`config.mk`:
```
export PLATFORM = ihp-sg13g2
export DESIGN_NAME = video_timing_gen
export DESIGN_NICKNAME = d
export VERILOG_FILES = /design/src/rtl/video_timing_gen.sv
export SDC_FILE = /design/constraint.sdc
export NUM_CORES = 1
export LEC_CHECK = 0
export ABC_CLOCK_PERIOD_IN_PS = 3700
export BUFFER_PORTS_ARGS = -buffer_cell sg13g2_buf_2
export CORE_ASPECT_RATIO = 1.1
export CORE_MARGIN = 22
export CORE_UTILIZATION = 40
export CTS_CLUSTER_DIAMETER = 80
export DETAILED_ROUTE_END_ITERATION = 7
export GPL_ROUTABILITY_DRIVEN = 1
export GPL_TIMING_DRIVEN = 0
export PLACE_DENSITY = 0.64
export REMOVE_ABC_BUFFERS = 1
export SLEW_MARGIN = 20
export SYNTH_ARGS = -nofsm -noshare
export SYNTH_HDL_FRONTEND = slang
export SYNTH_SLANG_ARGS = --single-unit
```
`constraint.sdc`:
```
create_clock -name clk -period 3.7 [get_ports clk]
set_input_delay 0.555 -clock clk [delete_from_list [all_inputs] [get_ports clk]]
set_output_delay 0.555 -clock clk [all_outputs]
set_load 0.05 [all_outputs]
```
`src/rtl/video_timing_gen.sv`:
```
// Raster timing sequencer: walks hc/vc through active/porch/sync regions and
// emits registered de, syncs, coordinates and line/frame markers.
module video_timing_gen #(
   parameter int H_ACTIVE = 640,
   parameter int H_FP     = 16,
   parameter int H_SYNC   = 96,
   parameter int H_BP     = 48,
   parameter int V_ACTIVE = 480,
   parameter int V_FP     = 10,
   parameter int V_SYNC   = 2,
   parameter int V_BP     = 33,
   parameter bit H_POL    = 1'b0,
   parameter bit V_POL    = 1'b0,
   parameter int X_W      = 12,
   parameter int Y_W      = 11
) (
   input  logic           clk,
   input  logic           rst,
   input  logic           en,
   output logic           de,
   output logic           hsync,
   output logic           vsync,
   output logic [1:0]     ctrl,
   output logic [X_W-1:0] x,
   output logic [Y_W-1:0] y,
   output logic           line_start,
   output logic           frame_start,
   output logic [7:0]     frame_count
);

   localparam int H_TOTAL = H_ACTIVE + H_FP + H_SYNC + H_BP;
   localparam int V_TOTAL = V_ACTIVE + V_FP + V_SYNC + V_BP;

   if (H_TOTAL > (1 << X_W) || V_TOTAL > (1 << Y_W)) begin : g_bad_size
      $error("video_timing_gen: raster totals do not fit the counter widths");
   end

   localparam logic [X_W-1:0] H_ACT_END  = X_W'(H_ACTIVE);
   localparam logic [X_W-1:0] H_SYNC_LO  = X_W'(H_ACTIVE + H_FP);
   localparam logic [X_W-1:0] H_SYNC_HI  = X_W'(H_ACTIVE + H_FP + H_SYNC);
   localparam logic [X_W-1:0] H_LAST     = X_W'(H_TOTAL - 1);
   localparam logic [Y_W-1:0] V_ACT_END  = Y_W'(V_ACTIVE);
   localparam logic [Y_W-1:0] V_SYNC_LO  = Y_W'(V_ACTIVE + V_FP);
   localparam logic [Y_W-1:0] V_SYNC_HI  = Y_W'(V_ACTIVE + V_FP + V_SYNC);
   localparam logic [Y_W-1:0] V_LAST     = Y_W'(V_TOTAL - 1);

   // hc/vc hold the position that the next enabled cycle will emit.
   logic [X_W-1:0] hc_q, hc_d, x_q, x_d;
   logic [Y_W-1:0] vc_q, vc_d, y_q, y_d;
   logic           de_q, de_d, hsync_q, hsync_d, vsync_q, vsync_d;
   logic           line_start_q, line_start_d, frame_start_q, frame_start_d;
   logic [7:0]     frame_count_q, frame_count_d;
   logic           h_active, v_active, h_sync, v_sync;

   always_comb begin
      h_active = hc_q < H_ACT_END;
      v_active = vc_q < V_ACT_END;
      h_sync   = (hc_q >= H_SYNC_LO) && (hc_q < H_SYNC_HI);
      v_sync   = (vc_q >= V_SYNC_LO) && (vc_q < V_SYNC_HI);

      // NOTE: every _d gets a default before any branch so no latch is inferred.
      hc_d          = hc_q;
      vc_d          = vc_q;
      x_d           = x_q;
      y_d           = y_q;
      frame_count_d = frame_count_q;
      de_d          = 1'b0;
      hsync_d       = ~H_POL;
      vsync_d       = ~V_POL;
      line_start_d  = 1'b0;
      frame_start_d = 1'b0;

      if (en) begin
         de_d          = h_active && v_active;
         hsync_d       = h_sync ? H_POL : ~H_POL;
         vsync_d       = v_sync ? V_POL : ~V_POL;
         x_d           = hc_q;
         y_d           = vc_q;
         line_start_d  = (hc_q == '0);
         frame_start_d = (hc_q == '0) && (vc_q == '0);
         if (frame_start_d) begin
            frame_count_d = frame_count_q + 8'd1;
         end
         if (hc_q == H_LAST) begin
            hc_d = '0;
            vc_d = (vc_q == V_LAST) ? '0 : vc_q + Y_W'(1);
         end else begin
            hc_d = hc_q + X_W'(1);
         end
      end
   end

   // NOTE: non-blocking assignments so every flop samples pre-edge values.
   always_ff @(posedge clk) begin
      if (rst) begin
         hc_q          <= '0;
         vc_q          <= '0;
         x_q           <= '0;
         y_q           <= '0;
         de_q          <= 1'b0;
         hsync_q       <= ~H_POL;
         vsync_q       <= ~V_POL;
         line_start_q  <= 1'b0;
         frame_start_q <= 1'b0;
         frame_count_q <= 8'd0;
      end else begin
         hc_q          <= hc_d;
         vc_q          <= vc_d;
         x_q           <= x_d;
         y_q           <= y_d;
         de_q          <= de_d;
         hsync_q       <= hsync_d;
         vsync_q       <= vsync_d;
         line_start_q  <= line_start_d;
         frame_start_q <= frame_start_d;
         frame_count_q <= frame_count_d;
      end
   end

   assign de          = de_q;
   assign hsync       = hsync_q;
   assign vsync       = vsync_q;
   assign ctrl        = {vsync_q, hsync_q};
   assign x           = x_q;
   assign y           = y_q;
   assign line_start  = line_start_q;
   assign frame_start = frame_start_q;
   assign frame_count = frame_count_q;

endmodule

```
==> results of run 1 <==
[cell families after synthesis]
family / synth area share [%]
AO/OA/AOI/OAI: 5.400
AND/OR/NAND/NOR: 27.36
XOR/XNOR: 6.495
buffers and inverters: 2.965
other: 0.1412
multiplexers: 1.412
flip-flops: 56.23
[stage by stage]
step	area, sq um	util, %	worst slack, ns
6_report	6369	50.32	2.172
5_1_grt	6369	50.32	2.047
4_1_cts	6369	50.32	2.182
3_5_place_dp	5949	47.01	1.840
3_3_place_gp	5804	45.86	1.613
2_1_floorplan	5441	-	2.233
[sequential cells by signal (all words and copies together) (netlist names)]
register     count
vc_q            11
x               12
frame_count      8
y               11
frame_start      1
de               1
hsync            1
line_start       1
vsync            1
hc_q            12
[worst max-delay path by stage]
stage | to | cells past startpoint | from
finish | hc_q[9] | 8 | en
global route | hc_q[9] | 8 | en
CTS | hc_q[9] | 8 | en
detailed placement | hc_q[11] | 8 | en
global placement | vc_q[9] | 6 | en
floorplan | vc_q[9] | 5 | en
[layout by cell type (no fill, tap or decap), types with 11 or more instances in the layout]
master,Yosys,final
inv_1,6,11
nor3_1,13,13
tiehi,1,59
dfrbpq_1,59,59
buf_2,2,40
nor2_1,31,31
buf_1,14,20
nand2b_1,25,25
a21oi_1,27,27
buf_8,0,16
xnor2_1,15,15
nand2_1,35,35
[area by class of cell]
cell class                 count  share of cell area (%)
sequential                    59                   45.38
inverter                       6                  0.5128
timing repair buffer          60                   7.977
multi-input combinational    211                   32.82
clock inverter                 5                  0.4274
tie                           59                   6.724
clock buffer                  17                   6.154
[worst max-delay path, stage by stage]
cell and delay [ns]:
buf_2 0.08, buf_1 0.12, buf_1 0.19, nand2_1 0.15, nor3_1 0.31, nand2_1 0.13, xor2_1 0.11, nor3_1 0.08
[routing by layer]
metal	vias up	track usage (%)	share of wire (%)
Metal2	937	13.40	57
Metal4	0	0	1.0
Metal1	1234	-	-
Metal3	27	7.771	42
Metal5	-	0	0
[power by group]
part           internal, mW  switching (mW)
Clock                 0.329           0.182
Sequential            0.870         0.00497
Combinational        0.0168          0.0380
Total                  1.22           0.225
==> flow_summary.json, run 1 <==
{
  "coreArea_sq_um": 12660,
  "syn2layout_area_growth_pct": 23.90,
  "skew_ns": 0.007646,
  "hold_class": "reg -> reg",
  "reg2reg_slack_ns": 2.22,
  "violations": "max-fanout violations",
  "cts_resized": 0,
  "n_tap_cell": 0,
  "instances_no_fill": 417,
  "irDropWorstVdd_uv": 1956,
  "drive_above_1_share_pct": 15.35,
  "r2r_end": "frame_count[7]",
  "initial_core_util_pct": 40.62,
  "cts_setup_buffers": 0,
  "drt-total-wl_um": 8737,
  "yosysSeqAreaShare_pct": 56.23,
  "slew_headroom_pct": 85.92,
  "ant_nets": 0,
  "hpwlAfterDp_um": 6561,
  "status": "finished with violations",
  "grt.overflow.total": 0,
  "grt_max_degree": 17,
  "yosysTopAreaCellShare_pct": 56.23,
  "wl_metal4_um": 90,
  "period_share_pct": 41.31,
  "drt_first_iter_violations": 129,
  "holdBufCountCts": 0,
  "antenna_cells": 0,
  "grtUsageTotal_pct": 5.103,
  "rsz0062_at_grt": "no",
  "viasPerCell": 5.271,
  "syn_inst": 293,
  "portBuffers": 40,
  "wire_per_inst_um": 20.95,
  "r2r_cells": 5,
  "ys_top_cells_by_area": "dfrbpq_1 (56%), nand2_1 (4.9%), a21oi_1 (4.8%)",
  "whs_ns": 0.3021,
  "p_per_area_nw_per_um2": 226.3,
  "fp.dieW_um": 152.1,
  "via_count": 2198,
  "tightest_slew_ns": 0.3531,
  "drv_fanout": 1,
  "cts_tree": "built",
  "hold_start": "x[6]",
  "h-tree-depth": 4,
  "cts.clk_slew.worst_paths_ns": 0.03,
  "period_minus_slack_ns": 1.528,
  "min_path_cells": 2,
  "drt-metal2-wl_um": 4984,
  "clock_sinks": 59,
  "die-height_um": 162.9,
  "multi_input_area_sq_um": 2090,
  "grt_pass1_vias": 2284,
  "ys.flop_type": "dfrbpq_1",
  "max-cap-violations": 0,
  "worstPathMaxFanout": 8,
  "hold_violations": 0,
  "die_area_sq_um": 24770,
  "drv_slew": 0,
  "place_inst": 395,
  "fin_nets": 417,
  "io-pin-count": 41,
  "first_pass_iters": 5,
  "synthDistinctLibCells": 28,
  "routabilityCongestion": 0.4974,
  "crit_type": "in -> reg",
  "setup_viol": 0,
  "syn-cell-area_sq_um": 5140,
  "grt_pass1_wl_um": 14000,
  "fill_cells": 744,
  "metal3_length_um": 3663,
  "fmax_mhz": 654.3,
  "rows": 31,
  "min_to": "x[6]",
  "seqCellArea_sq_um": 2890,
  "synth_common_cells": "dfrbpq_1 (59), nand2_1 (35), nor2_1 (31), a21oi_1 (27), nand2b_1 (25)",
  "cp-start-kind": "input pin",
  "tns_ns": 0,
  "yosys.area.top_type": "dfrbpq_1",
  "synth.avg_cell_area_sq_um": 17.54,
  "rr_startpoint": "hc_q[6]",
  "synth.most_common_cell": "dfrbpq_1",
  "antenna_found_initial": 0,
  "p_leak_nw": 418.5,
  "ys_seq_elements": 59,
  "cts_made_buffers": 17,
  "clk_latency_ns": 0.33,
  "drc": 0,
  "ys_warn_count": 1,
  "crit_required_ns": 3.90,
  "arrival_ns": 1.73,
  "clk_path_buf_depth": 2,
  "clockRootBuffer": "buf_4",
  "power_mw": 1.441,
  "cp-end-kind": "register"
}
(Power assumes the default switching activity.)
==> inputs of run 2 (changes only) <==
ABC_AREA = 1   (was not set)
ABC_CLOCK_PERIOD_IN_PS = 1400   (was 3700)
PLACE_DENSITY = 0.66   (was 0.64)
clock period = 1.4 ns   (was 3.7 ns; I/O delays follow)
==> run 2 against run 1 <==
Compared with the run above:
- the flow still finishes with violations (max-fanout violations)
- synthesized cell count up 15%
- utilization up 0.25 points
- largest cell class unchanged
- register-to-register slack worse by 2.1 ns
- worst setup slack worse by 2.0 ns
- non-clock buffer count down 1
- cell area up 0.94%
- critical path depth up 1
- flip-flop and latch count unchanged
- routed wire length up 6.1%
==> flow_summary.json, run 2 <==
{
  "status": "finished with violations",
  "violations": "max-fanout violations",
  "clk_latency_ns": 0.33,
  "skew_ns": 0.004398,
  "via_count": 2366,
  "grt.overflow.total": 0,
  "ant_nets": 0,
  "yosys.area.top_type": "dfrbpq_1",
  "seqCellArea_sq_um": 2890,
  "cp-start-kind": "register",
  "hold_violations": 0,
  "cp-end-kind": "register",
  "grtUsageTotal_pct": 5.403,
  "rows": 31,
  "place_ws_ns": -0.1157,
  "worstPathMaxFanout": 8,
  "n_tap_cell": 0,
  "period_minus_slack_ns": 1.257,
  "max-cap-violations": 0,
  "synth.most_common_cell": "dfrbpq_1",
  "first_pass_iters": 4,
  "synth.avg_cell_area_sq_um": 15.52,
  "yosysSeqAreaShare_pct": 55.43,
  "cts_tree": "built",
  "fmax_mhz": 795.6,
  "ys_seq_elements": 59,
  "crit_required_ns": 1.62,
  "fp.dieW_um": 152.9,
  "clk_path_buf_depth": 2,
  "arrival_ns": 1.47,
  "synth_common_cells": "dfrbpq_1 (59), nand2_1 (45), inv_1 (42), a21oi_1 (37), nor2_1 (36)",
  "layout_common_cells": "dfrbpq_1 (59), tiehi (59), inv_1 (47), nand2_1 (45), buf_2 (40)",
  "fin_nets": 462,
  "grt_max_degree": 17,
  "wire_per_inst_um": 20.06,
  "layout_setup_ws_ns": 0.1432,
  "io-pin-count": 41,
  "crit_type": "reg -> reg",
  "syn-cell-area_sq_um": 5215,
  "ys_warn_count": 1,
  "slew_headroom_pct": 90.93,
  "ys_top_cells_by_area": "dfrbpq_1 (55%), a21oi_1 (6.4%), nand2_1 (6.3%)",
  "cts.clk_slew.worst_paths_ns": 0.03,
  "ys.flop_type": "dfrbpq_1",
  "p_leak_nw": 417.0,
  "drive_above_1_share_pct": 17.53,
  "drt_first_iter_violations": 84,
  "routabilityCongestion": 0.5258,
  "viasPerCell": 5.121,
  "period_share_pct": 89.77,
  "cts_made_buffers": 17,
  "drt-metal2-wl_um": 5007,
  "antenna_cells": 0,
  "holdBufCountCts": 0,
  "fill_cells": 761,
  "syn_inst": 336,
  "clock_sinks": 59,
  "irDropWorstVdd_uv": 15100,
  "grt_pass1_vias": 2417,
  "portBuffers": 40,
  "hold_class": "in -> reg",
  "instances_no_fill": 462,
  "die_area_sq_um": 25030,
  "p_per_area_nw_per_um2": 607.3,
  "die-height_um": 163.8,
  "rsz0062_at_grt": "no",
  "grt_pass1_wl_um": 14730,
  "place_inst": 440,
  "synthDistinctLibCells": 25,
  "wl_metal4_um": 174,
  "hpwlAfterDp_um": 7220,
  "initial_core_util_pct": 41.02,
  "cts_setup_buffers": 0,
  "drv_fanout": 1,
  "antenna_found_initial": 0,
  "multi_input_area_sq_um": 1936,
  "cts_resized": 0,
  "tightest_slew_ns": 0.2273,
  "final_util_pct": 50.57,
  "drt-total-wl_um": 9266,
  "syn2layout_area_growth_pct": 23.28,
  "setup_viol": 0,
  "coreArea_sq_um": 12710,
  "clockRootBuffer": "buf_4",
  "metal3_length_um": 4084,
  "drc": 0,
  "final_area_sq_um": 6428,
  "h-tree-depth": 4,
  "yosysTopAreaCellShare_pct": 55.43,
  "placed_area_sq_um": 6009,
  "drv_slew": 0
}
## run 2: cell types whose count changed after synthesis, sizes merged, moves of 6 or more
cell / change
a21oi: +10
inv: +38
nand2: +17
nand2b: -21
nor2: +12
nor3: +6
nor4: -10
o21ai: +24
xnor2: -13
xor2: -8
## run 2: metrics by stage
| step | total power, mW | hold slack [ns] | TNS (ns) |
|---|---|---|---|
| floorplan | 2.490 | 0.2627 | 0 |
| global placement | 2.558 | 0.2814 | -2.573 |
| detailed placement | 2.573 | 0.2877 | -0.9594 |
| CTS | 3.946 | 0.1261 | 0 |
| global route | 4.042 | 0.1267 | 0 |
| finish | 3.904 | 0.1399 | 0 |
## run 2: path summary, 6_finish.rpt
| kind | end | start | slack, ns | cells past startpoint |
|---|---|---|---|---|
| worst min register to register | x[2] | x[2] | 0.29 | 2 |
| worst min-delay path | vc_q[10] | rst | 0.14 | 3 |
| worst max-delay path | frame_count[7] | hc_q[10] | 0.14 | 9 |
| worst max register to register | frame_count[7] | hc_q[10] | 0.14 | 9 |
## run 2: kinds of logic after synthesis
kind of cell              share of synthesized area [%]
and+or+nand+nor                                   25.78
buffers and inverters                             7.307
DFF                                               55.43
other                                            0.1392
xor gates and xnor gates                         0.5567
AOI/OAI and AO/OA                                 10.79
## run 2: final cells by class
class                   count  share of cell area [%]
clock buffers              17                   6.097
clock inverters             5                  0.4234
inverters                  44                   3.951
multi-input cells         219                   30.12
flip-flops and latches     59                   44.96
tie cells                  59                   6.661
repair buffers             59                   7.790
## run 2: worst max-delay path, stage by stage (launching register included)
cell	delay, ns
dfrbpq_1	0.21
nor2_2	0.12
nand2_2	0.10
nor2_2	0.08
nand2_2	0.07
nor2_2	0.08
buf_1	0.17
nand3_1	0.16
nand2b_2	0.05
nor2b_2	0.09
## run 2: metal layers
metal | up-vias | share of wire [%] | global-route usage [%]
Metal1 | 1323 | - | -
Metal2 | 1021 | 54 | 13.90
Metal3 | 22 | 44 | 8.435
Metal4 | 0 | 1.9 | 0
Metal5 | - | 0 | 0
## run 2: where the power goes
part,switching [mW],total (mW),internal (mW)
clock,0.484,1.35,0.870
sequential,0.0161,2.34,2.32
combinational,0.158,0.210,0.0521
total,0.658,3.90,3.25
==> inputs of run 3 (changes only) <==
PLACE_DENSITY = not set   (was 0.66)
==> run 3 against run 2 <==
Compared with the run above:
- the flow still finishes with violations (max-fanout violations)
- critical endpoint is now vc_q[3]
- clock power hardly changed
- combinational power hardly changed
- first-iteration DRC count fell by 37%
- critical path type is now in -> reg
- sequential share of layout area is the same
- worst setup slack better by 0.017 ns
- flip-flop and latch count stayed put
- cell area did not move
==> flow_summary.json, run 3 (synthesis results as in run 2) <==
{
  "status": "finished with violations",
  "violations": "max-fanout violations",
  "drt-total-wl_um": 9251,
  "cts.clk_slew.worst_paths_ns": 0.03,
  "die-height_um": 163.8,
  "p_leak_nw": 419.8,
  "wire_per_inst_um": 20.02,
  "cp-start-kind": "input pin",
  "p_per_area_nw_per_um2": 607.3,
  "slew_headroom_pct": 89.99,
  "p_int_mw": 3.244,
  "ant_nets": 0,
  "cp-end-kind": "register",
  "fill_cells": 752,
  "setup_viol": 0,
  "fp.dieW_um": 152.9,
  "cts_tree": "built",
  "holdBufCountCts": 0,
  "crit_path_top_delay_cell": "buf_1",
  "clockRootBuffer": "buf_4",
  "cts_setup_buffers": 0,
  "syn2layout_area_growth_pct": 23.28,
  "die_area_sq_um": 25030,
  "crit_path_max_incr_delay_ns": 0.21,
  "antenna_found_initial": 0,
  "period_share_pct": 88.59,
  "rows": 31,
  "switching_power_mw": 0.6592,
  "cts_resized": 0,
  "worstPathMaxFanout": 8,
  "viasPerCell": 5.154,
  "whs_ns": 0.1441,
  "drive_above_1_share_pct": 17.53,
  "drv_fanout": 1,
  "n_tap_cell": 0,
  "arrival_ns": 1.45,
  "rsz0062_at_grt": "no",
  "grt_max_degree": 17,
  "hold_class": "in -> reg",
  "placed_area_sq_um": 6009,
  "io-pin-count": 41,
  "clk_path_buf_depth": 2,
  "multi_input_area_sq_um": 1936,
  "switching_share_pct": 16.89,
  "hold_violations": 0,
  "grt.overflow.total": 0,
  "antenna_cells": 0,
  "crit_type": "in -> reg",
  "via_count": 2381,
  "drv_slew": 0,
  "seqCellArea_sq_um": 2890,
  "portBuffers": 40,
  "final_area_sq_um": 6428,
  "drt_first_iter_violations": 53,
  "fin_nets": 462,
  "clk_latency_ns": 0.33,
  "cp_num_buf_inv": 4,
  "max-cap-violations": 0,
  "tightest_slew_ns": 0.2510,
  "pwr-share-clk_pct": 34.7,
  "grt_pass1_wl_um": 14840,
  "first_pass_iters": 4,
  "hpwlAfterDp_um": 7191,
  "routabilityCongestion": 0.5256,
  "pwr-share-comb_pct": 5.4,
  "h-tree-depth": 4,
  "clock_sinks": 59,
  "period_minus_slack_ns": 1.240,
  "irDropWorstVdd_uv": 10410,
  "pwr-share-seq_pct": 59.9,
  "cts_made_buffers": 17,
  "initial_core_util_pct": 41.02,
  "worstPathCellList": "buf_2 -> buf_1 -> buf_1 -> nand2_1 -> inv_1 -> nand2_1 -> nor2_2 -> nor2b_2 -> a21oi_1 -> o21ai_1 -> nor2b_1",
  "fmax_mhz": 806.3,
  "cp_top_family": "simple AND/OR/NAND/NOR gates",
  "coreArea_sq_um": 12710,
  "drc": 0,
  "layout_common_cells": "dfrbpq_1 (59), tiehi (59), inv_1 (47), nand2_1 (45), buf_2 (40)",
  "crit_required_ns": 1.61,
  "skew_ns": 0.003539,
  "grt_pass1_vias": 2487,
  "grtUsageTotal_pct": 5.419
}
==> run 3: cell counts in the layout (fill, tap and decap cells not counted) <==
No cell type changed its count.
==> run 3: stage by stage <==
stage | total power, mW | setup slack (ns) | util (%) | cells | setup TNS, ns
floorplan | 2.490 | 0.2875 | - | 381 | 0
global placement | 2.558 | -0.2852 | 46.19 | 421 | -2.471
detailed placement | 2.572 | -0.1447 | 47.27 | 440 | -1.083
CTS | 3.946 | 0.1574 | 50.57 | 462 | 0
global route | 4.041 | 0.04528 | 50.57 | 462 | 0
finish | 3.904 | 0.1597 | 50.57 | 462 | 0
==> run 3: worst reg2reg max path: cells and delay by family (launching register included) <==
family	cells	stage delay (ns)
buf+inv	1	0.17
flops	1	0.21
simple gates	8	0.73
==> run 3: path summary, 6_finish.rpt <==
check | end | start | slack, ns | cells past startpoint
min reg2reg | x[2] | x[2] | 0.29 | 2
min | vc_q[10] | rst | 0.14 | 3
max reg2reg | frame_count[7] | hc_q[10] | 0.17 | 9
max | vc_q[3] | en | 0.16 | 11
==> run 3: power by group through the flow <==
stage               Sequential (mW)  Combinational, mW  Clock (mW)
floorplan                      2.42             0.0673           0
global placement               2.36              0.199           0
finish                         2.34              0.209        1.36
CTS                            2.34              0.213        1.40
detailed placement             2.36              0.212           0
global route                   2.34              0.236        1.46
==> run 3: area by class of cell <==
class | instances | share of cell area (%)
repair buffers | 59 | 7.790
flip-flops and latches | 59 | 44.96
inverters | 44 | 3.951
clock buffers | 17 | 6.097
clock inverters | 5 | 0.4234
tie cells | 59 | 6.661
multi-input cells | 219 | 30.12
==> run 3: per-layer routing <==
| metal | vias up | wire length [um] | GRT usage (%) |
|---|---|---|---|
| Metal4 | 0 | 183 | 0 |
| Metal1 | 1324 | - | - |
| Metal3 | 32 | 4127 | 8.879 |
| Metal2 | 1025 | 4940 | 13.37 |
| Metal5 | - | 0 | 0 |
